File: src/rtl/ak16_pkg.sv
// Shared definitions for the AK16 execute pipeline: forwarding select codes,
// default datapath width and the EX1 operand-buffer state encoding.
package ak16_pkg;

    localparam int FWD_REGFILE    = 0;
    localparam int FWD_EXMEM      = 1;
    localparam int FWD_MEMWB      = 2;

    localparam int DEFAULT_DATA_W = 16;

    typedef enum logic [1:0] {
        BUF_EMPTY = 2'd0,
        BUF_ONE   = 2'd1,
        BUF_FULL  = 2'd2
    } buf_state_t;

endpackage

File: src/rtl/operand_fwd_mux.sv
// Selects one source operand from the register file or one of the
// forwarding result buses; out-of-range selects fall back to register file.
module operand_fwd_mux
    import ak16_pkg::*;
#(
    parameter  int DATA_W  = DEFAULT_DATA_W,
    parameter  int NUM_FWD = 2,
    localparam int SEL_W   = $clog2(NUM_FWD + 1)
) (
    input  logic [SEL_W-1:0]          sel,
    input  logic [DATA_W-1:0]         rf_data,
    input  logic [NUM_FWD*DATA_W-1:0] fwd_data,
    output logic [DATA_W-1:0]         operand
);

    always_comb begin
        operand = rf_data;
        for (int k = 1; k <= NUM_FWD; k++) begin
            if (sel == SEL_W'(k)) begin
                operand = fwd_data[(k-1)*DATA_W +: DATA_W];
            end
        end
    end

endmodule

File: src/rtl/ex1_operand_buffer.sv
// EX1 operand stage: resolves forwarded ALU operands and store data, then
// holds them in a 2-entry skid buffer so EX2 stalls never re-sample the buses.
module ex1_operand_buffer
    import ak16_pkg::*;
#(
    parameter  int DATA_W  = DEFAULT_DATA_W,
    parameter  int NUM_FWD = 2,
    localparam int SEL_W   = $clog2(NUM_FWD + 1)
) (
    input  logic                      clk,
    input  logic                      rst,
    input  logic                      flush,
    input  logic                      in_valid,
    output logic                      in_ready,
    input  logic [DATA_W-1:0]         ex_rs1_data,
    input  logic [DATA_W-1:0]         ex_rs2_data,
    input  logic [DATA_W-1:0]         ex_imm,
    input  logic                      ex_alu_src,
    input  logic [SEL_W-1:0]          forward_a,
    input  logic [SEL_W-1:0]          forward_b,
    input  logic [NUM_FWD*DATA_W-1:0] fwd_data,
    output logic                      out_valid,
    input  logic                      out_ready,
    output logic [DATA_W-1:0]         alu_in1,
    output logic [DATA_W-1:0]         alu_in2,
    output logic [DATA_W-1:0]         store_data,
    output logic [15:0]               fwd_hazard_cnt
);

    function automatic logic [15:0] sat_inc(input logic [15:0] v);
        return (v == 16'hFFFF) ? v : v + 16'd1;
    endfunction

    buf_state_t        state, state_nxt;
    logic              accept, hazard;
    logic              load_main_in, load_main_skid, load_skid;
    logic [DATA_W-1:0] src_a_p0, src_b_p0, opb_p0;
    logic [DATA_W-1:0] main_a_p1, main_b_p1, main_st_p1;
    logic [DATA_W-1:0] skid_a_p1, skid_b_p1, skid_st_p1;

    assign accept = in_valid && in_ready;
    assign hazard = (forward_a != SEL_W'(FWD_REGFILE)) || (forward_b != SEL_W'(FWD_REGFILE));

    // Stage p0: combinational operand resolution
    operand_fwd_mux #(.DATA_W(DATA_W), .NUM_FWD(NUM_FWD)) u_fwd_a (
        .sel      (forward_a),
        .rf_data  (ex_rs1_data),
        .fwd_data (fwd_data),
        .operand  (src_a_p0)
    );

    operand_fwd_mux #(.DATA_W(DATA_W), .NUM_FWD(NUM_FWD)) u_fwd_b (
        .sel      (forward_b),
        .rf_data  (ex_rs2_data),
        .fwd_data (fwd_data),
        .operand  (src_b_p0)
    );

    assign opb_p0 = ex_alu_src ? ex_imm : src_b_p0;

    always_comb begin
        state_nxt      = state;
        load_main_in   = 1'b0;
        load_main_skid = 1'b0;
        load_skid      = 1'b0;
        case (state)
            BUF_EMPTY: begin
                if (accept) begin
                    load_main_in = 1'b1;
                    state_nxt    = BUF_ONE;
                end
            end
            BUF_ONE: begin
                if (out_ready && accept) begin
                    load_main_in = 1'b1;
                end else if (out_ready) begin
                    state_nxt = BUF_EMPTY;
                end else if (accept) begin
                    load_skid = 1'b1;
                    state_nxt = BUF_FULL;
                end
            end
            BUF_FULL: begin
                if (out_ready) begin
                    load_main_skid = 1'b1;
                    state_nxt      = BUF_ONE;
                end
            end
            default: state_nxt = BUF_EMPTY;
        endcase
        if (flush) begin
            state_nxt      = BUF_EMPTY;
            load_main_in   = 1'b0;
            load_main_skid = 1'b0;
            load_skid      = 1'b0;
        end
    end

    // Stage p1: main (visible) and skid (hidden) entries
    always_ff @(posedge clk or negedge rst) begin
        if (!rst) begin
            state      <= BUF_EMPTY;
            in_ready   <= 1'b1;
            main_a_p1  <= '0;
            main_b_p1  <= '0;
            main_st_p1 <= '0;
            skid_a_p1  <= '0;
            skid_b_p1  <= '0;
            skid_st_p1 <= '0;
        end else begin
            state    <= state_nxt;
            in_ready <= (state_nxt != BUF_FULL);
            if (flush) begin
                main_a_p1  <= '0;
                main_b_p1  <= '0;
                main_st_p1 <= '0;
                skid_a_p1  <= '0;
                skid_b_p1  <= '0;
                skid_st_p1 <= '0;
            end else begin
                if (load_main_in) begin
                    main_a_p1  <= src_a_p0;
                    main_b_p1  <= opb_p0;
                    main_st_p1 <= src_b_p0;
                end else if (load_main_skid) begin
                    main_a_p1  <= skid_a_p1;
                    main_b_p1  <= skid_b_p1;
                    main_st_p1 <= skid_st_p1;
                end
                if (load_skid) begin
                    skid_a_p1  <= src_a_p0;
                    skid_b_p1  <= opb_p0;
                    skid_st_p1 <= src_b_p0;
                end
            end
        end
    end

    // The hazard counter survives flushes; only reset clears it.
    always_ff @(posedge clk or negedge rst) begin
        if (!rst) begin
            fwd_hazard_cnt <= 16'h0000;
        end else if (!flush && accept && hazard) begin
            fwd_hazard_cnt <= sat_inc(fwd_hazard_cnt);
        end
    end

    assign out_valid  = (state != BUF_EMPTY);
    assign alu_in1    = main_a_p1;
    assign alu_in2    = main_b_p1;
    assign store_data = main_st_p1;

endmodule

File: config.mk
export PLATFORM = asap7
export DESIGN_NAME = ex1_operand_buffer
export DESIGN_NICKNAME = d
export VERILOG_FILES = /design/src/rtl/ak16_pkg.sv /design/src/rtl/operand_fwd_mux.sv /design/src/rtl/ex1_operand_buffer.sv
export SDC_FILE = /design/constraint.sdc
export NUM_CORES = 1
export LEC_CHECK = 0
export ABC_CLOCK_PERIOD_IN_PS = 330
export BUFFER_PORTS_ARGS = -buffer_cell BUFx2_ASAP7_75t_R
export CORE_MARGIN = 1
export CORE_UTILIZATION = 48
export CORNER = BC
export CTS_BUF_LIST = BUFx16f_ASAP7_75t_R
export DETAILED_ROUTE_END_ITERATION = 10
export PLACE_DENSITY = 0.83
export SYNTH_ARGS = -nofsm -noshare
export SYNTH_HDL_FRONTEND = slang
export SYNTH_SLANG_ARGS = --single-unit
File: constraint.sdc
# times in ps, capacitances in fF
create_clock -name clk -period 330 [get_ports clk]
set_clock_uncertainty 5 [all_clocks]
set_input_delay 82.5 -clock clk [delete_from_list [all_inputs] [get_ports clk]]
set_output_delay 82.5 -clock clk [all_outputs]
set_load 5 [all_outputs]
==> impl_metrics.csv, run 1 <==
group,metric,value,unit
setup_path,worstPathArrival,285,ps
synthesis,synth_comb_area_leader,"simple AND/OR/NAND/NOR gates",
flow_run,drv_cap,0,
setup_path,rr_startpoint,"fwd_hazard_cnt[0]",
synthesis,ys_warn_count,1,
cells_and_area,num_antenna_cells,0,
sta,slew_headroom,51.8,%
sta,worst_pin_slew,154,ps
floorplanning,die_width,17.0,microns
synthesis,synth_xor_area_share,1.71,%
sta,setup_tns,0,ps
setup_path,crit_path_end_kind,"register",
setup_path,worstReg2RegEnd,"fwd_hazard_cnt[2]",
setup_path,crit_type,"register to register",
cells_and_area,nets,1154,
drt,wire_per_inst,2.14,microns
synthesis,synth.avg_cell_area,0.132,sq um
setup_path,worstPathRequired,355,ps
floorplanning,coreArea,222,sq um
setup_path,cp_slowest_stage_delay,53,ps
sta,hold_viol,0,
synthesis,synth_area,108,sq um
worst_hold_path,hold_path_class,"register to register",
synthesis,synthAdderAreaFrac,0,%
clock_network,clk_pin_slew_worst_paths,9,ps
sta,min_period_over_period,78.8,%
outcome,outcome,"completed",
clock_network,max-clock-path-buffers,2,
setup_path,crit_chain,"OR4x1 -> OR3x2 -> OAI21x1 -> OR3x4 -> XNOR2x2",
sta,drv_slew,0,
clock_network,hold_buffers,0,
cells_and_area,layout_common_cells,"155 x BUFx2, 146 x NAND2x1, 122 x INVx1",
sta,rsz0062_at_grt,"no",
clock_network,clock_sinks,115,
grt,m3_usage,22.2,%
clock_network,insertion_delay,45,ps
placement,port_buffers,155,
grt,grt_pass1_vias,7617,
grt,grt_pass1_wl,3.91,mm
drt,ant_nets,0,
drt,vias,8332,
synthesis,netlist_instances,822,
sta,period_minus_slack,260,ps
drt,viasPerCell,7.02,
cells_and_area,layout-drive-gt1-share,41.7,%
setup_path,rrSetupSlack,70,ps
cells_and_area,syn_to_final_growth,21.5,%
clock_network,postCtsSetupBuffers,0,
setup_path,slowest_stage,"DFFASRHQNx1",
power,leakagePower,69.5,nW
setup_path,critPathLaunch,"fwd_hazard_cnt[0]",
placement,dp_slack,54.5,ps
setup_path,worst_r2r_path_depth,5,
setup_path,cp-start-kind,"register",
grt,grt_overflow,0,
setup_path,crit_end,"fwd_hazard_cnt[2]",
clock_network,tritoncts,"built",
floorplanning,initial_core_util,48.7,%
drt,drt-initial-drc-count,238,
sta,fin_ws,69.9,ps
synthesis,synth_cell_types,31,
floorplanning,io_pins,156,
power,max-vdd-ir-drop,5780,uV
clock_network,cts_buffers,17,
synthesis,yosys_register_bits,115,
floorplanning,dieHeight,17.0,microns
drt,drt-total-wl,2.54,mm
grt,grt_use_m2,23.6,%
grt,busiest_layer,"M2",
sta,setup_viol,0,
sta,timing.fmax,3840,MHz
floorplanning,rows,55,
grt,use_m4,3.27,%
drt,drc,0,
placement,dp_hpwl,1.83,mm
grt,grt.total_usage,10.7,%
clock_network,ctsResizeCount,0,
drt,drtPass1Iterations,4,
cells_and_area,mostFrequentLayoutCell,"BUFx2",
clock_network,root_buffer,"BUFx16f",
floorplanning,die_area,290,sq um
cells_and_area,final_core_util,59.2,%
setup_path,critPathMaxFanout,13,
synthesis,yosys.area_share.simple,24.6,%
grt,grt_max_degree,82,
synthesis,yosysSeqAreaShare,40.3,%
placement,place_congestion,0.559,
power,power.density,12400,nW/um^2
synthesis,synth_compound_area_share,24.3,%
clock_network,h-tree-depth,4,
-- registers in the layout, summed over array words and instances (netlist names) --
signal,count
alu_in1,16
alu_in2,16
fwd_hazard_cnt,16
skid_a_p1,16
skid_b_p1,16
skid_st_p1,16
store_data,16
state,2
in_ready,1
-- worst max-delay path: cells and delay by family, from the launching register on --
kind | cells | cell delay (ps)
compound gates | 1 | 43
xor+xnor | 1 | 21
flops | 1 | 53
simple gates | 3 | 118
-- cells in the mapped netlist --
cell         count  area [sq um]
AO21x1          20          1.75
INVx2            1        0.0583
NOR3x1           2         0.321
AND2x2          85          7.44
OAI21x1          3         0.350
OA21x2          35          3.57
AND4x1           1         0.102
OR2x4            1         0.117
BUFx2           59          4.30
OR3x4            2         0.262
XNOR2x1          6          1.05
NOR3x2           1         0.292
AOI21x1          1         0.117
XNOR2x2          5         0.802
INVx1          119          5.21
NAND3x1          1         0.160
AND3x1           5         0.437
OR5x1            3         0.350
NOR2x1          35          3.06
OR3x1            3         0.262
AOI211x1        32          5.60
NAND2x1        147          12.9
TIEHIx1          1        0.0437
OR4x2            4         0.467
OR2x2            1        0.0875
DFFASRHQNx1    115          43.6
OR4x1            2         0.204
OR3x2            2         0.204
BUFx6f           2         0.292
AO32x1          16          1.87
OA211x2        112          13.1
-- report_power, final --
part	switching, mW	internal [mW]	total [mW]
clock network	0.269	0.484	0.753
logic	0.239	0.187	0.425
registers	0.0422	0.406	0.448
-- logic make-up (layout without fill, tap and decap cells) --
kind of cell / after synthesis / after routing
flip-flops: 115 / 115
AO/OA/AOI/OAI: 219 / 219
other: 1 / 115
XOR/XNOR: 11 / 11
AND/OR/NAND/NOR: 295 / 295
buffers and inverters: 181 / 322
-- per-layer routing --
layer,vias to the layer above,wire (microns)
M6,0,0
M4,118,277
M3,607,1310
M2,4521,844
M5,0,108
M7,-,0
M1,3086,-
-- area by class of cell --
| cell class | count | area [sq um] |
|---|---|---|
| fillers | 1162 | 90.6 |
| inverters | 120 | 5.26 |
| clock inverters | 15 | 0.948 |
| tie cells | 115 | 5.03 |
| multi-input cells | 525 | 54.9 |
| clock buffers | 17 | 5.45 |
| flip-flops and latches | 115 | 43.6 |
| repair buffers | 170 | 13.2 |
| well taps | 110 | 3.21 |
-- how the worst min path moves through the flow --
stage	from	end	slack (ps)	cells past startpoint
2_1_floorplan	fwd_hazard_cnt[14]	fwd_hazard_cnt[14]	39	1
3_3_place_gp	fwd_hazard_cnt[8]	fwd_hazard_cnt[8]	39	2
3_5_place_dp	fwd_hazard_cnt[8]	fwd_hazard_cnt[8]	40	2
4_1_cts	fwd_hazard_cnt[8]	fwd_hazard_cnt[8]	41	2
5_1_grt	fwd_hazard_cnt[8]	fwd_hazard_cnt[8]	42	2
6_report	fwd_hazard_cnt[8]	fwd_hazard_cnt[8]	42	2
-- per-stage QoR --
stage / std cells / power (mW) / instance area [sq um] / hold WS, ps
floorplan: 936 / 0.768 / 113 / 38.7
global placement: 1155 / 0.872 / 125 / 39.2
detailed placement: 1155 / 0.876 / 125 / 40.1
CTS: 1187 / 1.62 / 132 / 40.6
global route: 1187 / 1.66 / 132 / 42.2
finish: 1187 / 1.63 / 132 / 41.5
No activity file was read; power rests on OpenSTA's default activity.
==> run 2: changes to the inputs <==
--- a/config.mk
+++ b/config.mk
@@ -5,7 +5,7 @@
 export SDC_FILE = /design/constraint.sdc
 export NUM_CORES = 1
 export LEC_CHECK = 0
-export ABC_CLOCK_PERIOD_IN_PS = 330
+export ABC_CLOCK_PERIOD_IN_PS = 249
 export BUFFER_PORTS_ARGS = -buffer_cell BUFx2_ASAP7_75t_R
 export CORE_MARGIN = 1
 export CORE_UTILIZATION = 48
==> constraint.sdc (replaced) <==
# times in ps, capacitances in fF
create_clock -name clk -period 249 [get_ports clk]
set_clock_uncertainty 5 [all_clocks]
set_input_delay 62.25 -clock clk [delete_from_list [all_inputs] [get_ports clk]]
set_output_delay 62.25 -clock clk [all_outputs]
set_load 5 [all_outputs]
==> run 2 against run 1 <==
First-iteration DRC count decreased by 13%. Sequential power increased by 30%. Wire length increased by 2.2%. Critical path type unchanged. Largest cell class unchanged.
==> impl_metrics.csv, run 2 (synthesized netlist as in run 1, its figures left out) <==
group,metric,value,unit
drt,wire_per_inst,2.17,microns
power,switching_share,33.7,%
setup_path,crit_chain,"OR3x1 -> OR3x2 -> OAI21x1 -> BUFx3 -> OR3x2 -> XNOR2x1",
floorplanning,coreArea,222,sq um
cells_and_area,layoutNonFillerInstCount,1199,
floorplanning,die_width,17.0,microns
setup_path,critPathMaxFanout,11,
cells_and_area,layout-drive-gt1-share,42.3,%
drt,wl_m3,1.35,mm
clock_network,insertion_delay,46,ps
drt,drt-initial-drc-count,207,
cells_and_area,mostFrequentLayoutCell,"BUFx2",
clock_network,hold_buffers,0,
setup_path,worstPathRequired,276,ps
power,power.density,16400,nW/um^2
clock_network,max-clock-path-buffers,2,
clock_network,clk_pin_slew_worst_paths,9,ps
flow_run,drv_cap,0,
power,max-vdd-ir-drop,8280,uV
cells_and_area,nets,1167,
power,power_switching,0.732,mW
power,seq_power_share,26.9,%
sta,slew_headroom,62.3,%
floorplanning,io_pins,156,
sta,period_minus_slack,232,ps
setup_path,worstPathArrival,259,ps
clock_network,tritoncts,"built",
placement,post_dp_cell_area,126,sq um
setup_path,crit_type,"register to register",
cells_and_area,layout_common_cells,"155 x BUFx2, 146 x NAND2x1, 122 x INVx1",
power,pwr-share-clk,45.9,%
setup_path,critPathMostFrequentCell,"OR3x2",
power,pwr-share-comb,27.2,%
clock_network,cts_buffers,17,
setup_path,cp_slowest_stage_delay,45,ps
setup_path,slowest_stage,"DFFASRHQNx1",
drt,m4_length,309,microns
placement,place_congestion,0.568,
power,leakagePower,71.0,nW
drt,drt-total-wl,2.60,mm
sta,setup_tns,0,ps
cells_and_area,syn_to_final_growth,22.6,%
sta,timing.fmax,4310,MHz
sta,min_period_over_period,93.2,%
grt,grt_pass1_wl,4.02,mm
drt,ant_nets,0,
drt,drt-m2-wl,831,microns
grt,grt_max_degree,83,
sta,hold_viol,0,
setup_path,cp-start-kind,"register",
setup_path,crit_path_end_kind,"register",
setup_path,worst_r2r_path_depth,6,
floorplanning,dieHeight,17.0,microns
grt,grt.total_usage,11.1,%
clock_network,root_buffer,"BUFx16f",
sta,drv_slew,0,
clock_network,clock_sinks,115,
cells_and_area,stdcell_area,133,sq um
sta,worst_pin_slew,121,ps
sta,rsz0062_at_grt,"no",
worst_hold_path,hold_path_class,"input port to async pin",
clock_network,ctsResizeCount,0,
placement,dp_slack,4.94,ps
clock_network,postCtsSetupBuffers,0,
placement,port_buffers,155,
grt,grt_pass1_vias,7827,
floorplanning,rows,55,
sta,fin_ws,16.9,ps
floorplanning,die_area,290,sq um
clock_network,h-tree-depth,4,
power,intPower,1.44,mW
drt,vias,8447,
placement,dp_hpwl,1.90,mm
grt,grt_overflow,0,
drt,drc,0,
outcome,outcome,"completed",
cells_and_area,num_antenna_cells,0,
drt,drtPass1Iterations,4,
sta,setup_viol,0,
floorplanning,initial_core_util,48.7,%
drt,viasPerCell,7.05,
placement,placed_cells,1168,
-- run 2: changes by cell type in the layout (fill, tap and decap cells not counted), sizes merged --
cell	previous run	this run
INV	135	134
BUF	187	200
-- run 2: worst paths after layout --
| path | to | slack, ps | startpoint |
|---|---|---|---|
| worst max register to register | fwd_hazard_cnt[7] | 17 | fwd_hazard_cnt[5] |
| max in group asynchronous | alu_in2[2] | 156 | rst |
| worst max-delay path | fwd_hazard_cnt[7] | 17 | fwd_hazard_cnt[5] |
| min in group clk | state[1] | 25 | flush |
| worst min-delay path | skid_a_p1[5] | 15 | rst |
| worst min register to register | fwd_hazard_cnt[8] | 41 | fwd_hazard_cnt[8] |
-- run 2: stage by stage --
step                      hold WS, ps  util (%)  power [mW]
after floorplan                  31.5         -        1.02
after global placement           39.0      56.9        1.17
after detailed placement         40.4      56.9        1.18
after CTS                        13.7      59.7        2.18
after global routing             12.8      59.7        2.23
final                            14.7      59.7        2.17
-- run 2: final cells by class --
type	count	area (sq um)
tap	110	3.21
clock inverter	14	0.919
multi-input combinational	525	54.9
fill	1214	89.4
timing repair buffer	183	14.4
inverter	120	5.26
sequential	115	43.6
tie	115	5.03
clock buffer	17	5.45
-- run 2: worst max-delay path, delay by kind of cell, from the launching register on --
kind            cells  cell delay (ps)
buf+inv             1               25
flops               1               45
xor+xnor            1               15
compound gates      1               39
simple gates        3               84
-- run 2: metal layers --
| layer | track usage, % | part of all wire, % |
|---|---|---|
| M2 | 24.1 | 32 |
| M4 | 3.41 | 12 |
| M3 | 23.2 | 52 |
| M7 | 0 | 0 |
| M5 | 3.55 | 4.3 |
| M6 | 0 | 0 |
-- run 2: power by group through the flow --
stage	clock (mW)	combinational [mW]	sequential (mW)
floorplan	0	0.427	0.591
global placement	0	0.584	0.591
detailed placement	0	0.588	0.592
CTS	1.00	0.590	0.585
global route	1.03	0.616	0.587
finish	0.998	0.592	0.584
==> run 3: changes to the inputs <==
--- a/config.mk
+++ b/config.mk
@@ -8,11 +8,12 @@
 export ABC_CLOCK_PERIOD_IN_PS = 249
 export BUFFER_PORTS_ARGS = -buffer_cell BUFx2_ASAP7_75t_R
 export CORE_MARGIN = 1
-export CORE_UTILIZATION = 48
+export CORE_UTILIZATION = 45
 export CORNER = BC
 export CTS_BUF_LIST = BUFx16f_ASAP7_75t_R
 export DETAILED_ROUTE_END_ITERATION = 10
-export PLACE_DENSITY = 0.83
+export PLACE_DENSITY = 0.79
+export SKIP_LAST_GASP = 1
 export SYNTH_ARGS = -nofsm -noshare
 export SYNTH_HDL_FRONTEND = slang
 export SYNTH_SLANG_ARGS = --single-unit
==> run 3 against run 2 <==
Critical path depth down 1. Maximum frequency shrank 2.0%. Flip-flop and latch count is the same. Die area rose by 5.9%. Highest routed layer unchanged. Via count down 0.89%. Setup slack got worse by 4.7 ps. Largest power group unchanged.
==> impl_metrics.csv, run 3 (synthesized netlist as in run 1, its figures left out) <==
group,metric,value,unit
sta,setup_tns,0,ps
floorplanning,io_pins,156,
setup_path,critPathMaxFanout,13,
cells_and_area,fillers,1259,
drt,viasPerCell,6.98,
drt,wire_per_inst,2.14,microns
setup_path,rr_startpoint,"fwd_hazard_cnt[0]",
sta,hold_viol,0,
grt,grt_max_degree,81,
sta,timing.fmax,4220,MHz
placement,place_congestion,0.579,
setup_path,worstPathArrival,266,ps
clock_network,max-clock-path-buffers,2,
drt,vias,8372,
sta,worst_pin_slew,153,ps
clock_network,ctsResizeCount,0,
setup_path,rrSetupSlack,12,ps
setup_path,cp-start-kind,"register",
placement,dp_hpwl,1.90,mm
sta,slew_headroom,52.3,%
flow_run,drv_cap,0,
sta,rsz0062_at_grt,"no",
setup_path,worstReg2RegEnd,"fwd_hazard_cnt[2]",
cells_and_area,mostFrequentLayoutCell,"BUFx2",
outcome,outcome,"completed",
cells_and_area,nets,1164,
floorplanning,die_area,307,sq um
cells_and_area,num_antenna_cells,0,
sta,period_minus_slack,237,ps
cells_and_area,layout_common_cells,"154 x BUFx2, 146 x NAND2x1, 118 x INVx1",
clock_network,cts_buffers,17,
sta,min_period_over_period,95.1,%
worst_hold_path,hold_path_class,"input port to async pin",
drt,drt-initial-drc-count,246,
grt,grt_pass1_wl,3.98,mm
floorplanning,initial_core_util,45.6,%
cells_and_area,multi_input_area,55.0,sq um
power,max-vdd-ir-drop,8240,uV
drt,drc,0,
floorplanning,coreArea,238,sq um
cells_and_area,final-seq-area,43.6,sq um
setup_path,crit_type,"register to register",
power,leakagePower,71.5,nW
floorplanning,rows,57,
placement,port_buffers,155,
clock_network,postCtsSetupBuffers,0,
clock_network,insertion_delay,47,ps
sta,drv_slew,0,
grt,grt_overflow,0,
setup_path,crit_path_end_kind,"register",
clock_network,tritoncts,"built",
sta,setup_viol,0,
power,p_total,2.20,mW
power,power.density,16500,nW/um^2
cells_and_area,layout-drive-gt1-share,42.6,%
clock_network,root_buffer,"BUFx16f",
drt,ant_nets,0,
grt,grt.total_usage,10.3,%
clock_network,clk_pin_slew_worst_paths,9,ps
setup_path,worstPathRequired,278,ps
cells_and_area,syn_to_final_growth,23.1,%
setup_path,worst_r2r_path_depth,5,
clock_network,h-tree-depth,4,
clock_network,hold_buffers,0,
clock_network,clock_sinks,115,
drt,drt-total-wl,2.57,mm
floorplanning,dieHeight,17.5,microns
floorplanning,die_width,17.5,microns
grt,grt_pass1_vias,7834,
drt,drtPass1Iterations,4,
run 3: cell types whose count changed in the layout (fill, tap and decap cells not counted):
| cell | change |
|---|---|
| BUFx2 | -1 |
| BUFx24 | +1 |
| BUFx3 | -4 |
| BUFx6f | +1 |
| INVx1 | -4 |
| INVx2 | -1 |
| INVx3 | +2 |
| INVx4 | +2 |
| INVx5 | +1 |
| NAND3x1 | -1 |
| NAND3x2 | +1 |
run 3: through the flow:
step	setup slack, ps	std cells	util, %	cell area, sq um	hold WS, ps
after floorplan	28.5	936	-	113	31.5
after global placement	9.06	1169	53.3	127	39.5
after detailed placement	7.02	1169	53.3	127	39.3
after CTS	12.8	1200	56.1	133	22.9
after global routing	4.89	1200	56.1	133	20.2
final	12.2	1200	56.1	133	19.4
run 3: cell type report:
| cell class | instances | area share (%) |
|---|---|---|
| multi-input cells | 525 | 41.2 |
| repair buffers | 180 | 10.9 |
| inverters | 120 | 3.96 |
| clock inverters | 14 | 0.820 |
| well taps | 114 | 2.49 |
| clock buffers | 17 | 4.09 |
| flip-flops and latches | 115 | 32.7 |
| tie cells | 115 | 3.77 |
run 3: worst max-delay path, stage by stage, from the launching register on:
cell and delay [ps]:
DFFASRHQNx1 53, OR4x1 33, OR3x2 34, OAI21x1 44
OR3x4 31, XNOR2x2 21
run 3: worst max-delay path by stage:
stage               cells after the start                  to         startpoint  slack (ps)
global placement                        6   fwd_hazard_cnt[5]       forward_a[0]           9
global route                            5  fwd_hazard_cnt[12]  fwd_hazard_cnt[0]           5
detailed placement                      7       skid_b_p1[10]       forward_b[0]           7
floorplan                               7          alu_in1[0]          out_ready          28
CTS                                     5  fwd_hazard_cnt[12]  fwd_hazard_cnt[0]          13
finish                                  5   fwd_hazard_cnt[2]  fwd_hazard_cnt[0]          12
run 3: layer usage:
layer / up-vias / wire (microns) / track usage (%)
M1: 3105 / - / -
M2: 4481 / 853 / 22.5
M3: 663 / 1290 / 21.0
M4: 123 / 290 / 3.28
M5: 0 / 131 / 3.89
M6: 0 / 0 / 0
M7: - / 0 / 0
run 3: power by group:
group | internal (mW) | switching [mW]
Combinational | 0.259 | 0.326
Sequential | 0.538 | 0.0484
Clock | 0.649 | 0.375
